==> config.mk <==
export PLATFORM = ihp-sg13g2
export DESIGN_NAME = ble_gfsk_modulator
export DESIGN_NICKNAME = d
export VERILOG_FILES = /design/src/rtl/ble_tx_pkg.sv /design/src/rtl/gfsk_trig_lut.sv /design/src/rtl/ble_gfsk_modulator.sv
export SDC_FILE = /design/constraint.sdc
export NUM_CORES = 1
export LEC_CHECK = 0
export ABC_AREA = 1
export ABC_CLOCK_PERIOD_IN_PS = 1970
export BUFFER_PORTS_ARGS = -buffer_cell sg13g2_buf_2
export CAP_MARGIN = 25
export CORE_UTILIZATION = 40
export CTS_CLUSTER_DIAMETER = 80
export DETAILED_ROUTE_END_ITERATION = 6
export GPL_ROUTABILITY_DRIVEN = 1
export REMOVE_ABC_BUFFERS = 1
export SLEW_MARGIN = 10
export SYNTH_ARGS = -nofsm -noshare
export SYNTH_HDL_FRONTEND = slang
export SYNTH_HIERARCHICAL = 1
export SYNTH_SLANG_ARGS = --single-unit
==> constraint.sdc <==
create_clock -name clk -period 1.97 [get_ports clk]
set_input_delay 0.2955 -clock clk [delete_from_list [all_inputs] [get_ports clk]]
set_output_delay 0.2955 -clock clk [all_outputs]
set_load 0.01 [all_outputs]
==> src/rtl/ble_tx_pkg.sv <==
// BLE GFSK transmitter shared types and tables.
// FSM states, Gaussian phase weights and quarter-wave sine.
package ble_tx_pkg;

  typedef enum logic [1:0] {
    IDLE,
    PRIME,
    RUN,
    DRAIN
  } tx_state_e;

  localparam int PIPE_LAT = 2;

  // Per-sample weights for prev/cur/next symbol; each column sums to 4
  localparam logic [15:0][2:0] W0_TAB = {{14{3'd0}}, 3'd1, 3'd1};
  localparam logic [15:0][2:0] W1_TAB = {3'd3, 3'd3, {12{3'd4}}, 3'd3, 3'd3};
  localparam logic [15:0][2:0] W2_TAB = {3'd1, 3'd1, {14{3'd0}}};

  // round(7*sin(k*pi/128)) for k=0..64, held as step breakpoints
  function automatic logic [2:0] qsin(input logic [6:0] k);
    if (k >= 7'd49) return 3'd7;
    else if (k >= 7'd37) return 3'd6;
    else if (k >= 7'd29) return 3'd5;
    else if (k >= 7'd22) return 3'd4;
    else if (k >= 7'd15) return 3'd3;
    else if (k >= 7'd9) return 3'd2;
    else if (k >= 7'd3) return 3'd1;
    else return 3'd0;
  endfunction

endpackage

==> src/rtl/gfsk_trig_lut.sv <==
// Registered phase -> (cos, sin) lookup.
// Quadrant folding over a quarter-wave sine table.
module gfsk_trig_lut
  import ble_tx_pkg::*;
#(
  parameter int PHASE_WIDTH = 8,
  parameter int DATA_WIDTH  = 4
) (
  input  logic                         clk,
  input  logic                         resetn,
  input  logic                         en,
  input  logic                         valid,
  input  logic [PHASE_WIDTH-1:0]       phase,
  output logic signed [DATA_WIDTH-1:0] cos_val,
  output logic signed [DATA_WIDTH-1:0] sin_val
);

  logic [1:0] quad;
  logic [6:0] off;
  logic [6:0] off_c;
  logic signed [DATA_WIDTH-1:0] ma;
  logic signed [DATA_WIDTH-1:0] mb;
  logic signed [DATA_WIDTH-1:0] c;
  logic signed [DATA_WIDTH-1:0] s;

  always_comb begin
    quad  = phase[PHASE_WIDTH-1 -: 2];
    off   = {1'b0, phase[PHASE_WIDTH-3:0]};
    off_c = 7'd64 - off;
    ma    = DATA_WIDTH'(qsin(off));
    mb    = DATA_WIDTH'(qsin(off_c));
    c     = mb;
    s     = ma;
    unique case (quad)
      2'd0: begin c = mb;  s = ma;  end
      2'd1: begin c = -ma; s = mb;  end
      2'd2: begin c = -mb; s = -ma; end
      2'd3: begin c = ma;  s = -mb; end
    endcase
  end

  always_ff @(posedge clk or negedge resetn) begin
    if (!resetn) begin
      cos_val <= '0;
      sin_val <= '0;
    end else if (en) begin
      cos_val <= valid ? c : '0;
      sin_val <= valid ? s : '0;
    end
  end

endmodule

==> src/rtl/ble_gfsk_modulator.sv <==
// BLE GFSK baseband modulator: bit stream in, I/Q samples out.
// Three-symbol Gaussian phase shaping feeding a trig lookup.
module ble_gfsk_modulator
  import ble_tx_pkg::*;
#(
  parameter int SAMPLE_RATE = 16,
  parameter int DATA_WIDTH  = 4,
  parameter int PHASE_WIDTH = 8
) (
  input  logic                         clk,
  input  logic                         resetn,
  input  logic                         en,
  input  logic                         bit_valid,
  input  logic                         bit_data,
  input  logic                         bit_last,
  output logic                         bit_ready,
  output logic signed [DATA_WIDTH-1:0] i_data,
  output logic signed [DATA_WIDTH-1:0] q_data,
  output logic                         sample_valid,
  output logic                         symbol_clk,
  output logic                         busy,
  output logic                         underrun
);

  localparam int IW = $clog2(SAMPLE_RATE);
  localparam logic [IW-1:0] IDX_LAST = IW'(SAMPLE_RATE - 1);
  localparam logic [1:0] DRAIN_END = 2'(PIPE_LAT - 1);

  tx_state_e state;
  tx_state_e state_n;

  logic prev;
  logic cur;
  logic nxt;
  logic last_taken;
  logic final_sym;
  logic [IW-1:0] idx;
  logic [PHASE_WIDTH-1:0] phase;
  logic [PHASE_WIDTH-1:0] p1;
  logic v1;
  logic s1;
  logic [1:0] drain_cnt;
  logic take;
  logic wrap;
  logic signed [PHASE_WIDTH-1:0] step;

  function automatic logic signed [PHASE_WIDTH-1:0] term(
    input logic b,
    input logic [2:0] w
  );
    return b ? PHASE_WIDTH'(w) : -PHASE_WIDTH'(w);
  endfunction

  always_comb begin
    step = term(prev, W0_TAB[idx])
         + term(cur, W1_TAB[idx])
         + term(nxt, W2_TAB[idx]);
  end

  always_comb begin
    state_n   = state;
    bit_ready = 1'b0;
    unique case (state)
      IDLE, PRIME: bit_ready = resetn;
      RUN:         bit_ready = (idx == IDX_LAST) && !last_taken;
      default:     bit_ready = 1'b0;
    endcase
    take = en && bit_valid && bit_ready;
    wrap = en && (state == RUN) && (idx == IDX_LAST);
    if (en) begin
      unique case (state)
        IDLE:  if (take) state_n = bit_last ? RUN : PRIME;
        PRIME: if (take) state_n = RUN;
        RUN:   if (wrap && final_sym) state_n = DRAIN;
        DRAIN: if (drain_cnt == DRAIN_END) state_n = IDLE;
      endcase
    end
  end

  always_ff @(posedge clk or negedge resetn) begin
    if (!resetn) begin
      state      <= IDLE;
      prev       <= 1'b0;
      cur        <= 1'b0;
      nxt        <= 1'b0;
      last_taken <= 1'b0;
      final_sym  <= 1'b0;
      idx        <= '0;
      phase      <= '0;
      p1         <= '0;
      v1         <= 1'b0;
      s1         <= 1'b0;
      drain_cnt  <= '0;
      underrun   <= 1'b0;
    end else if (en) begin
      state <= state_n;
      v1    <= 1'b0;
      s1    <= 1'b0;
      unique case (state)
        IDLE: if (take) begin
          prev       <= bit_data;
          cur        <= bit_data;
          nxt        <= bit_data;
          last_taken <= bit_last;
          final_sym  <= bit_last;
          phase      <= '0;
          idx        <= '0;
          underrun   <= 1'b0;
          drain_cnt  <= '0;
        end
        PRIME: if (take) begin
          nxt        <= bit_data;
          last_taken <= bit_last;
        end
        RUN: begin
          v1    <= 1'b1;
          s1    <= (idx == '0);
          p1    <= phase;
          phase <= phase + step;
          idx   <= idx + 1'b1;
          if (idx == IDX_LAST) begin
            prev      <= cur;
            cur       <= nxt;
            drain_cnt <= '0;
            if (take) begin
              nxt        <= bit_data;
              last_taken <= bit_last;
            end else begin
              // no further bit: symbol now starting closes the packet
              last_taken <= 1'b1;
              final_sym  <= 1'b1;
              if (!last_taken) underrun <= 1'b1;
            end
          end
        end
        DRAIN: drain_cnt <= drain_cnt + 1'b1;
      endcase
    end
  end

  always_ff @(posedge clk or negedge resetn) begin
    if (!resetn) begin
      sample_valid <= 1'b0;
      symbol_clk   <= 1'b0;
    end else if (en) begin
      sample_valid <= v1;
      symbol_clk   <= s1;
    end
  end

  gfsk_trig_lut #(
    .PHASE_WIDTH(PHASE_WIDTH),
    .DATA_WIDTH (DATA_WIDTH)
  ) u_lut (
    .clk    (clk),
    .resetn (resetn),
    .en     (en),
    .valid  (v1),
    .phase  (p1),
    .cos_val(i_data),
    .sin_val(q_data)
  );

  assign busy = (state != IDLE);

endmodule

==> out/results.ini, run 1 <==
[sta]
drv_slew=0
slew_headroom_pct=90.7
setup_viol=0
tightest_slew_ns=0.234
rsz0062_at_grt=true
hold_viol=0
drv_fanout=0
fin_crit_ns=1.89
skew_ns=0.00231
period_share_pct=95.9
fmax_mhz=529

[final_layout]
diodes=0
final_net_count=488
fin_util_pct=45.3
layout-drive-gt1-share_pct=15.8
fin_cells=486
area_delta_synth_final_pct=10.5

[clocking]
clk_pin_slew_ns=0.05
clock_sinks=42
cts_hold_buf=0
clk_latency_ns=0.23
clockRootBuffer=buf_4
cts_max_path_buffers=2
cts-buffers-inserted=9
htree_num_levels=3
cts_tree=done

[setup_path]
worstPathArrival_ns=2.01
cp_common_cell=nand2_2
required_ns=2.09
slowest_stage=dfrbpq_2
crit_path_cell_trace=nor2_2 > buf_1 > nand4_1 > nand2_2 > xnor2_1 > nand2_2 > buf_1 > o21ai_1 > xnor2_1 > nand2_1 > nand2_2 > nand2_2 > nand2_2 > nand2_2 > nand2_2 > nand2_2 > nand2_1 > nand2_1 > nand3_1 > nand2_1
path_buf_inv=2
end_kind=flip-flop
critical_path.max_fanout=4
cp_top_family=simple AND/OR/NAND/NOR gates
start_kind=flip-flop
path_class=reg2reg
critPathMaxStageDelay_ns=0.20

[synth]
synthFlopType=dfrbpq_1
syn_avg_cell_area_um2=12.8
synthSimpleGateAreaFrac_pct=29.5
synth_comb_area_leader=simple AND/OR/NAND/NOR gates
ys_seq_area_share_pct=38.4
synth_compound_area_share_pct=17.2
synthXorXnorAreaFrac_pct=5.96
yosysUniqueCellTypes=30
synthCells=419
synth_area_um2=5360
synth_mux_area_share_pct=0.677
ys_warn_count=4
ys_seq_elements=42

[grt]
antenna_found_initial=0
grt_max_degree=9
grt_usage_pct=5.89
grt_pass1_wl_mm=15.5
grt_pass1_vias=2733
overflow=0

[floorplan]
die-area_um2=22700
pin_count=19
core_area_um2=13100
die_y_um=151
taps=0
num_rows=30
start_util_pct=41.0
die_x_um=151

[drt]
vias=2829
drt-metal2-wl_mm=5.15
dr_wl_metal3_mm=4.08
metal4_length_um=237
highest_layer=Metal4
antenna_left=0
drt_iter0_drc=176
wirelength_mm=9.47
wl_per_cell_um=19.5
via_per_inst=5.82
dr.pass1.iters=4
drcViolationCount=0

[placed_design]
port_buffers=18
gp_congestion=0.478
place_hpwl_mm=7.36
dp.cells=455

[status]
outcome=finished clean

[run]
max_cap_viol_count=0

[min_path]
worst_hold_path_type=in2async

-- final timing paths --
path / from / endpoint / slack, ns / depth (start not counted)
worst max-delay path: idx[2] / phase[7] / 0.08 / 20
max in group asynchronous: resetn / phase[5] / 0.98 / 4
worst min register to register: u_lut/sin_val[2] / u_lut/sin_val[2] / 0.29 / 2
worst max register to register: idx[2] / phase[7] / 0.08 / 20
min in group clk: bit_data / nxt / 0.27 / 2
worst min-delay path: resetn / v1 / 0.26 / 1
-- flip-flops by register name, summed over array words and instances (netlist names) --
name,cells
idx,4
u_lut/sin_val,4
underrun,1
symbol_clk,1
state,2
prev,1
final_sym,1
sample_valid,1
nxt,1
drain_cnt,2
u_lut/cos_val,4
s1,1
p1,8
v1,1
phase,8
last_taken,1
cur,1
-- worst reg2reg max path: stages, from the launching register on --
cell      delay, ns
dfrbpq_2       0.20
nor2_2         0.12
buf_1          0.10
nand4_1        0.19
nand2_2        0.08
xnor2_1        0.13
nand2_2        0.09
buf_1          0.08
o21ai_1        0.06
xnor2_1        0.15
nand2_1        0.09
nand2_2        0.06
nand2_2        0.05
nand2_2        0.05
nand2_2        0.05
nand2_2        0.05
nand2_2        0.05
nand2_1        0.04
nand2_1        0.05
nand3_1        0.04
nand2_1        0.04
-- cell families (layout without fill, tap and decap cells) --
| family | Yosys count | count (layout) |
|---|---|---|
| compound gates | 96 | 96 |
| xor+xnor | 22 | 22 |
| buf+inv | 67 | 134 |
| flops | 42 | 42 |
| mux | 2 | 2 |
| simple gates | 190 | 190 |
-- stage by stage --
stage / cell area [um2] / setup slack, ns / setup TNS (ns) / hold WS [ns]
finish: 5920 / 0.0800 / 0 / 0.262
global route: 5920 / -0.108 / -0.171 / 0.245
CTS: 5760 / 0.0257 / 0 / 0.257
detailed placement: 5600 / 0.0345 / 0 / 0.283
global placement: 5600 / 0.135 / 0 / 0.278
floorplan: 5260 / 0.0965 / 0 / 0.271
-- routing by layer --
metal   vias to the layer above  GRT usage, %
Metal5                        -             0
Metal4                        0             0
Metal3                       59          9.55
Metal2                     1256          14.6
Metal1                     1514             -
-- placed cells by master, fill, tap and decap left out, drive strengths merged --
master and count:
nand2 102, inv 67, buf 67, a21oi 48, nor2 43, dfrbpq 42, o21ai 35, nand3 22
xnor2 18, nor2b 8, a21o 7, nand2b 7, a22oi 5, xor2 4, nor3 4, mux2 2
nand4 2, nand3b 1, a221oi 1, or2 1
-- area by class of cell --
| cell class | instances | area, um2 |
|---|---|---|
| multi-input cells | 310 | 2890 |
| flip-flops and latches | 42 | 2060 |
| clock buffers | 9 | 131 |
| inverters | 61 | 347 |
| repair buffers | 58 | 463 |
| fillers | 830 | 7140 |
| clock inverters | 6 | 32.7 |
-- synth_stat cells (4+ instances only) --
library cell	count	area, um2
nand2_1	82	595
inv_1	56	305
a21oi_1	46	417
dfrbpq_1	42	2060
nor2_1	36	261
o21ai_1	35	318
nand3_1	22	200
nand2_2	20	218
xnor2_1	18	261
a21o_1	7	88.9
nand2b_1	7	63.5
nor2_2	7	76.2
nor2b_1	7	63.5
a22oi_1	5	54.2
inv_2	4	29.0
xor2_1	4	58.1
-- repair_timing --
action / CTS / global route
setup buffers: 0 / 16
setup endpoints to repair: 0 / 4
resized for setup: 0 / 13
endpoints found under the hold margin: 0 / 0
Power of run 1 is left out: the tool's default activity adds up to more than one toggle a clock period on the data nets, which glitch-free logic cannot reach.
==> inputs of run 2 (changes only) <==
Settings changed: SETUP_SLACK_MARGIN set to 0.4.
==> out/results.ini, run 2 (synthesis gave the netlist of run 1 again) <==
[sta]
rsz0062_at_grt=true
period_share_pct=92.7  ; -3.2 points
drv_slew=0  ; unchanged
skew_ns=0.00149  ; -0.000826 ns
hold_viol=0  ; unchanged
fin_crit_ns=1.83  ; -0.0629 ns
drv_fanout=0  ; unchanged
tightest_slew_ns=0.238  ; +0.00383 ns
hold-worst-slack_ns=0.268  ; +0.00657 ns
fmax_mhz=547  ; +3.4%
setup_viol=0  ; unchanged
slew_headroom_pct=90.5  ; -0.15 points

[final_layout]
stdcell_area_um2=6310  ; +6.6%
area_delta_synth_final_pct=17.8
layout-drive-gt1-share_pct=22.3  ; +6.5 points
diodes=0  ; unchanged
layout_common_cells=nand2_1, buf_1, inv_1, a21oi_1, dfrbpq_1
final_net_count=522  ; +7.0%
reg.largest.list=p1 (8), phase (8)
final_common_cell=nand2_1

[grt]
grt_usage_pct=6.14  ; +0.25 points
grt_pass1_vias=2839  ; +3.9%
grt_pass1_wl_mm=16.1  ; +4.2%
grt_max_degree=9  ; unchanged
antenna_found_initial=0  ; unchanged
overflow=0  ; unchanged

[setup_path]
critical_path.max_fanout=6  ; +2
worstPathArrival_ns=1.95  ; -0.06 ns
required_ns=2.09  ; about the same
path_class=reg2reg
r2r_slack_ns=0.14  ; +0.06 ns
end_kind=flip-flop
rr_endpoint=phase[7]
rr_worst_depth=24  ; +20%
r2r_start=idx[3]
start_kind=flip-flop

[run]
max_cap_viol_count=0  ; unchanged

[clocking]
htree_num_levels=3  ; unchanged
cts_max_path_buffers=2  ; unchanged
cts-buffers-inserted=9  ; unchanged
clockRootBuffer=buf_4
cts_tree=done
clock_sinks=42  ; unchanged
clk_pin_slew_ns=0.04  ; about the same
clk_latency_ns=0.23  ; about the same

[floorplan]
core_area_um2=13100  ; unchanged
die_x_um=151  ; unchanged
pin_count=19  ; unchanged
start_util_pct=41.0  ; unchanged
taps=0  ; unchanged
num_rows=30  ; unchanged
die_y_um=151  ; unchanged
die-area_um2=22700  ; unchanged

[drt]
drt_iter0_drc=170  ; -3.4%
wirelength_mm=9.87  ; +4.3%
wl_per_cell_um=19.0  ; -2.6%
antenna_left=0  ; unchanged
via_per_inst=5.62  ; -3.5%
vias=2920  ; +3.2%
drcViolationCount=0  ; unchanged
dr.pass1.iters=4  ; unchanged

[min_path]
worst_hold_path_type=in2async

[placed_design]
gp_congestion=0.478  ; unchanged
place_hpwl_mm=7.36  ; unchanged
place_area_um2=5600  ; unchanged
port_buffers=18  ; unchanged

[status]
outcome=finished clean

run 2: changes by cell type in the layout (fill, tap and decap cells not counted), moves of 5 or more:
cell / change
nor2_2: +5
nand2_1: -7
nand2_2: +7
nor2_1: -5
buf_1: +28
inv_1: -9
inv_2: +8
a21oi_2: +8
buf_2: +5
a21oi_1: -8
run 2: cell type report:
type	count	area [um2]
Clock inverter	6	32.7
Multi-Input combinational cell	310	2980
Fill cell	802	6750
Timing Repair Buffer	92	735
Clock buffer	9	131
Inverter	61	367
Sequential cell	42	2070
run 2: metal layers:
layer / GRT usage (%) / vias to the layer above / wire, um
Metal2: 15.6 / 1261 / 5410
Metal5: 0 / - / 0
Metal4: 0 / 0 / 349
Metal3: 9.64 / 82 / 4110
Metal1: - / 1577 / -
run 2: worst max path at each step:
| stage | startpoint | to | cells past startpoint | slack (ns) |
|---|---|---|---|---|
| global route | idx[3] | phase[7] | 23 | -0.04 |
| floorplan | idx[2] | phase[7] | 22 | 0.1 |
| global placement | idx[2] | phase[7] | 21 | 0.14 |
| CTS | idx[2] | phase[7] | 21 | 0.21 |
| detailed placement | idx[2] | phase[7] | 23 | 0.03 |
| finish | idx[3] | phase[7] | 24 | 0.14 |
run 2: what timing repair did:
item,CTS,global route
setup buffers,27,23
resized for setup,29,26
pin swaps,7,12
gates cloned,0,0
setup endpoints to repair,14,19
endpoints found under the hold margin,0,0
hold buffers,0,0
run 2: worst max-delay path, stage by stage (launching register included):
cell and delay, ns:
dfrbpq_2 0.20, nor2_2 0.10, nand2_2 0.07, nand2_2 0.04, nand2_2 0.10, buf_1 0.11
buf_1 0.07, nand3_1 0.04, nand2_1 0.07, nand2_2 0.05, nand3_1 0.11, nand2_2 0.07
nor2b_2 0.04, o21ai_1 0.12, nand2_1 0.09, nand2_2 0.05, nand2_2 0.05, nand2_2 0.04
nand2_2 0.05, nand2_2 0.05, nand2_2 0.05, nand2_1 0.04, nand2_1 0.05, nand3_1 0.04
nand2_1 0.04
run 2: per-stage QoR:
step	std cells	setup TNS (ns)	utilization [%]	worst slack (ns)
after floorplan	413	0	-	0.0965
final	520	0	48.3	0.143
after CTS	497	0	46.3	0.209
after global routing	520	-0.0488	48.3	-0.0398
after detailed placement	455	0	42.9	0.0345
after global placement	455	0	42.9	0.135
Power of run 2 is left out for the same reason.
==> inputs of run 3 (changes only) <==
Settings changed: BUFFER_PORTS_ARGS -buffer_cell sg13g2_buf_2 to -buffer_cell sg13g2_buf_4.
==> out/results.ini, run 3 (synthesis gave the netlist of run 1 again) <==
[placed_design]
place_hpwl_mm=7.19  ; -2.4%
gp_congestion=0.479  ; +0.31%
port_buffers=18  ; unchanged
dp_slack_ns=0.0718  ; +0.0373 ns
place_area_um2=5690  ; +1.6%

[final_layout]
final_common_cell=nand2_1
layout-drive-gt1-share_pct=22.6  ; +0.32 points
diodes=0  ; unchanged
reg.largest.list=p1 (8), phase (8)
layout_common_cells=nand2_1, buf_1, inv_1, dfrbpq_1
stdcell_area_um2=6450  ; +2.1%
area_delta_synth_final_pct=20.2
final_net_count=519  ; -0.57%
fin_util_pct=49.3  ; +1.0 points

[run]
max_cap_viol_count=0  ; unchanged

[sta]
setup_viol=0  ; unchanged
layout_setup_ws_ns=0.0794  ; -0.0635 ns
rsz0062_at_grt=true
drv_slew=0  ; unchanged
period_share_pct=96.0  ; +3.2 points
fin_crit_ns=1.89  ; +0.0635 ns
tightest_slew_ns=0.232  ; -0.00636 ns
skew_ns=0.00953  ; +0.00804 ns
hold_viol=0  ; unchanged
slew_headroom_pct=90.8  ; +0.25 points
drv_fanout=0  ; unchanged
fmax_mhz=529  ; -3.4%

[drt]
wirelength_mm=10.2  ; +3.3%
antenna_left=0  ; unchanged
drt_iter0_drc=140  ; -18%
dr.pass1.iters=4  ; unchanged
via_per_inst=5.78  ; +3.0%
vias=2989  ; +2.4%
drcViolationCount=0  ; unchanged
wl_per_cell_um=19.7  ; +3.9%

[setup_path]
path_class=reg2reg
end_kind=flip-flop
worstPathArrival_ns=2.01  ; +0.06 ns
start_kind=flip-flop
critical_path.max_fanout=7  ; +1
required_ns=2.08  ; about the same
cp_top_family=simple AND/OR/NAND/NOR gates
cp_common_cell=nand2_2
slowest_stage=dfrbpq_2
critPathMaxStageDelay_ns=0.20  ; about the same
path_buf_inv=1  ; -1
crit_path_cell_trace=nor2_2 > nand3_1 > buf_4 > nand2_1 > nor2b_1 > xnor2_1 > xnor2_1 > xnor2_1 > xor2_1 > nand2_2 > nand2_2 > nand2_2 > nand2_2 > nand2_2 > nand2_2 > nand2_1 > nand3_1 > nand2_1

[grt]
grt_max_degree=9  ; unchanged
overflow=0  ; unchanged
grt-busiest-layer=Metal2
use_metal3_pct=9.53  ; -0.11 points
grt_usage_pct=6.08  ; -0.063 points
grt_pass1_vias=2820  ; -0.67%
grt_pass1_wl_mm=16.1  ; +0.18%
antenna_found_initial=0  ; unchanged
grt.metal4_usage_pct=0  ; unchanged
use_metal2_pct=15.5  ; -0.14 points

[clocking]
clockRootBuffer=buf_4
cts_max_path_buffers=2  ; unchanged
cts_hold_buf=0  ; unchanged
clk_latency_ns=0.23  ; about the same
clock_sinks=42  ; unchanged
cts_tree=done
htree_num_levels=3  ; unchanged
clk_pin_slew_ns=0.05  ; about the same
cts-buffers-inserted=9  ; unchanged

[floorplan]
core_area_um2=13100  ; unchanged
die_y_um=151  ; unchanged
die_x_um=151  ; unchanged
pin_count=19  ; unchanged
start_util_pct=41.0  ; unchanged
die-area_um2=22700  ; unchanged
taps=0  ; unchanged
num_rows=30  ; unchanged

[status]
outcome=finished clean

[min_path]
worst_hold_path_type=in2async

==> run 3: final timing paths <==
check | depth (start not counted) | endpoint | slack [ns] | start
worst min-delay path | 1 | cur | 0.27 | resetn
max in group asynchronous | 3 | p1[2] | 1.17 | resetn
worst min register to register | 2 | underrun | 0.29 | underrun
min in group clk | 3 | cur | 0.27 | bit_data
worst max register to register | 18 | phase[7] | 0.08 | idx[3]
worst max-delay path | 18 | phase[7] | 0.08 | idx[3]
==> run 3: what timing repair did <==
action,4_1_cts,5_1_grt
pin swaps,10,19
setup buffers,25,23
hold endpoints to repair,0,0
setup endpoints to repair,13,20
resized for setup,16,39
==> run 3: per-layer routing <==
metal	share of wire, %	routed length, um
Metal2	55	5580
Metal3	41	4180
Metal4	4.2	432
Metal5	0	0
==> run 3: per-stage QoR <==
step           hold slack (ns)  cells  setup TNS (ns)
6_report                 0.266    517               0
5_1_grt                  0.248    517          -0.204
4_1_cts                  0.262    494               0
3_5_place_dp             0.283    454               0
3_3_place_gp             0.285    454               0
2_1_floorplan            0.271    413               0
==> run 3: final cells by class <==
type,instances,area [um2]
fillers,807,6620
inverters,61,370
clock inverters,6,32.7
repair buffers,89,855
multi-input cells,310,2990
flip-flops and latches,42,2070
clock buffers,9,131
Power of run 3 is left out for the same reason.
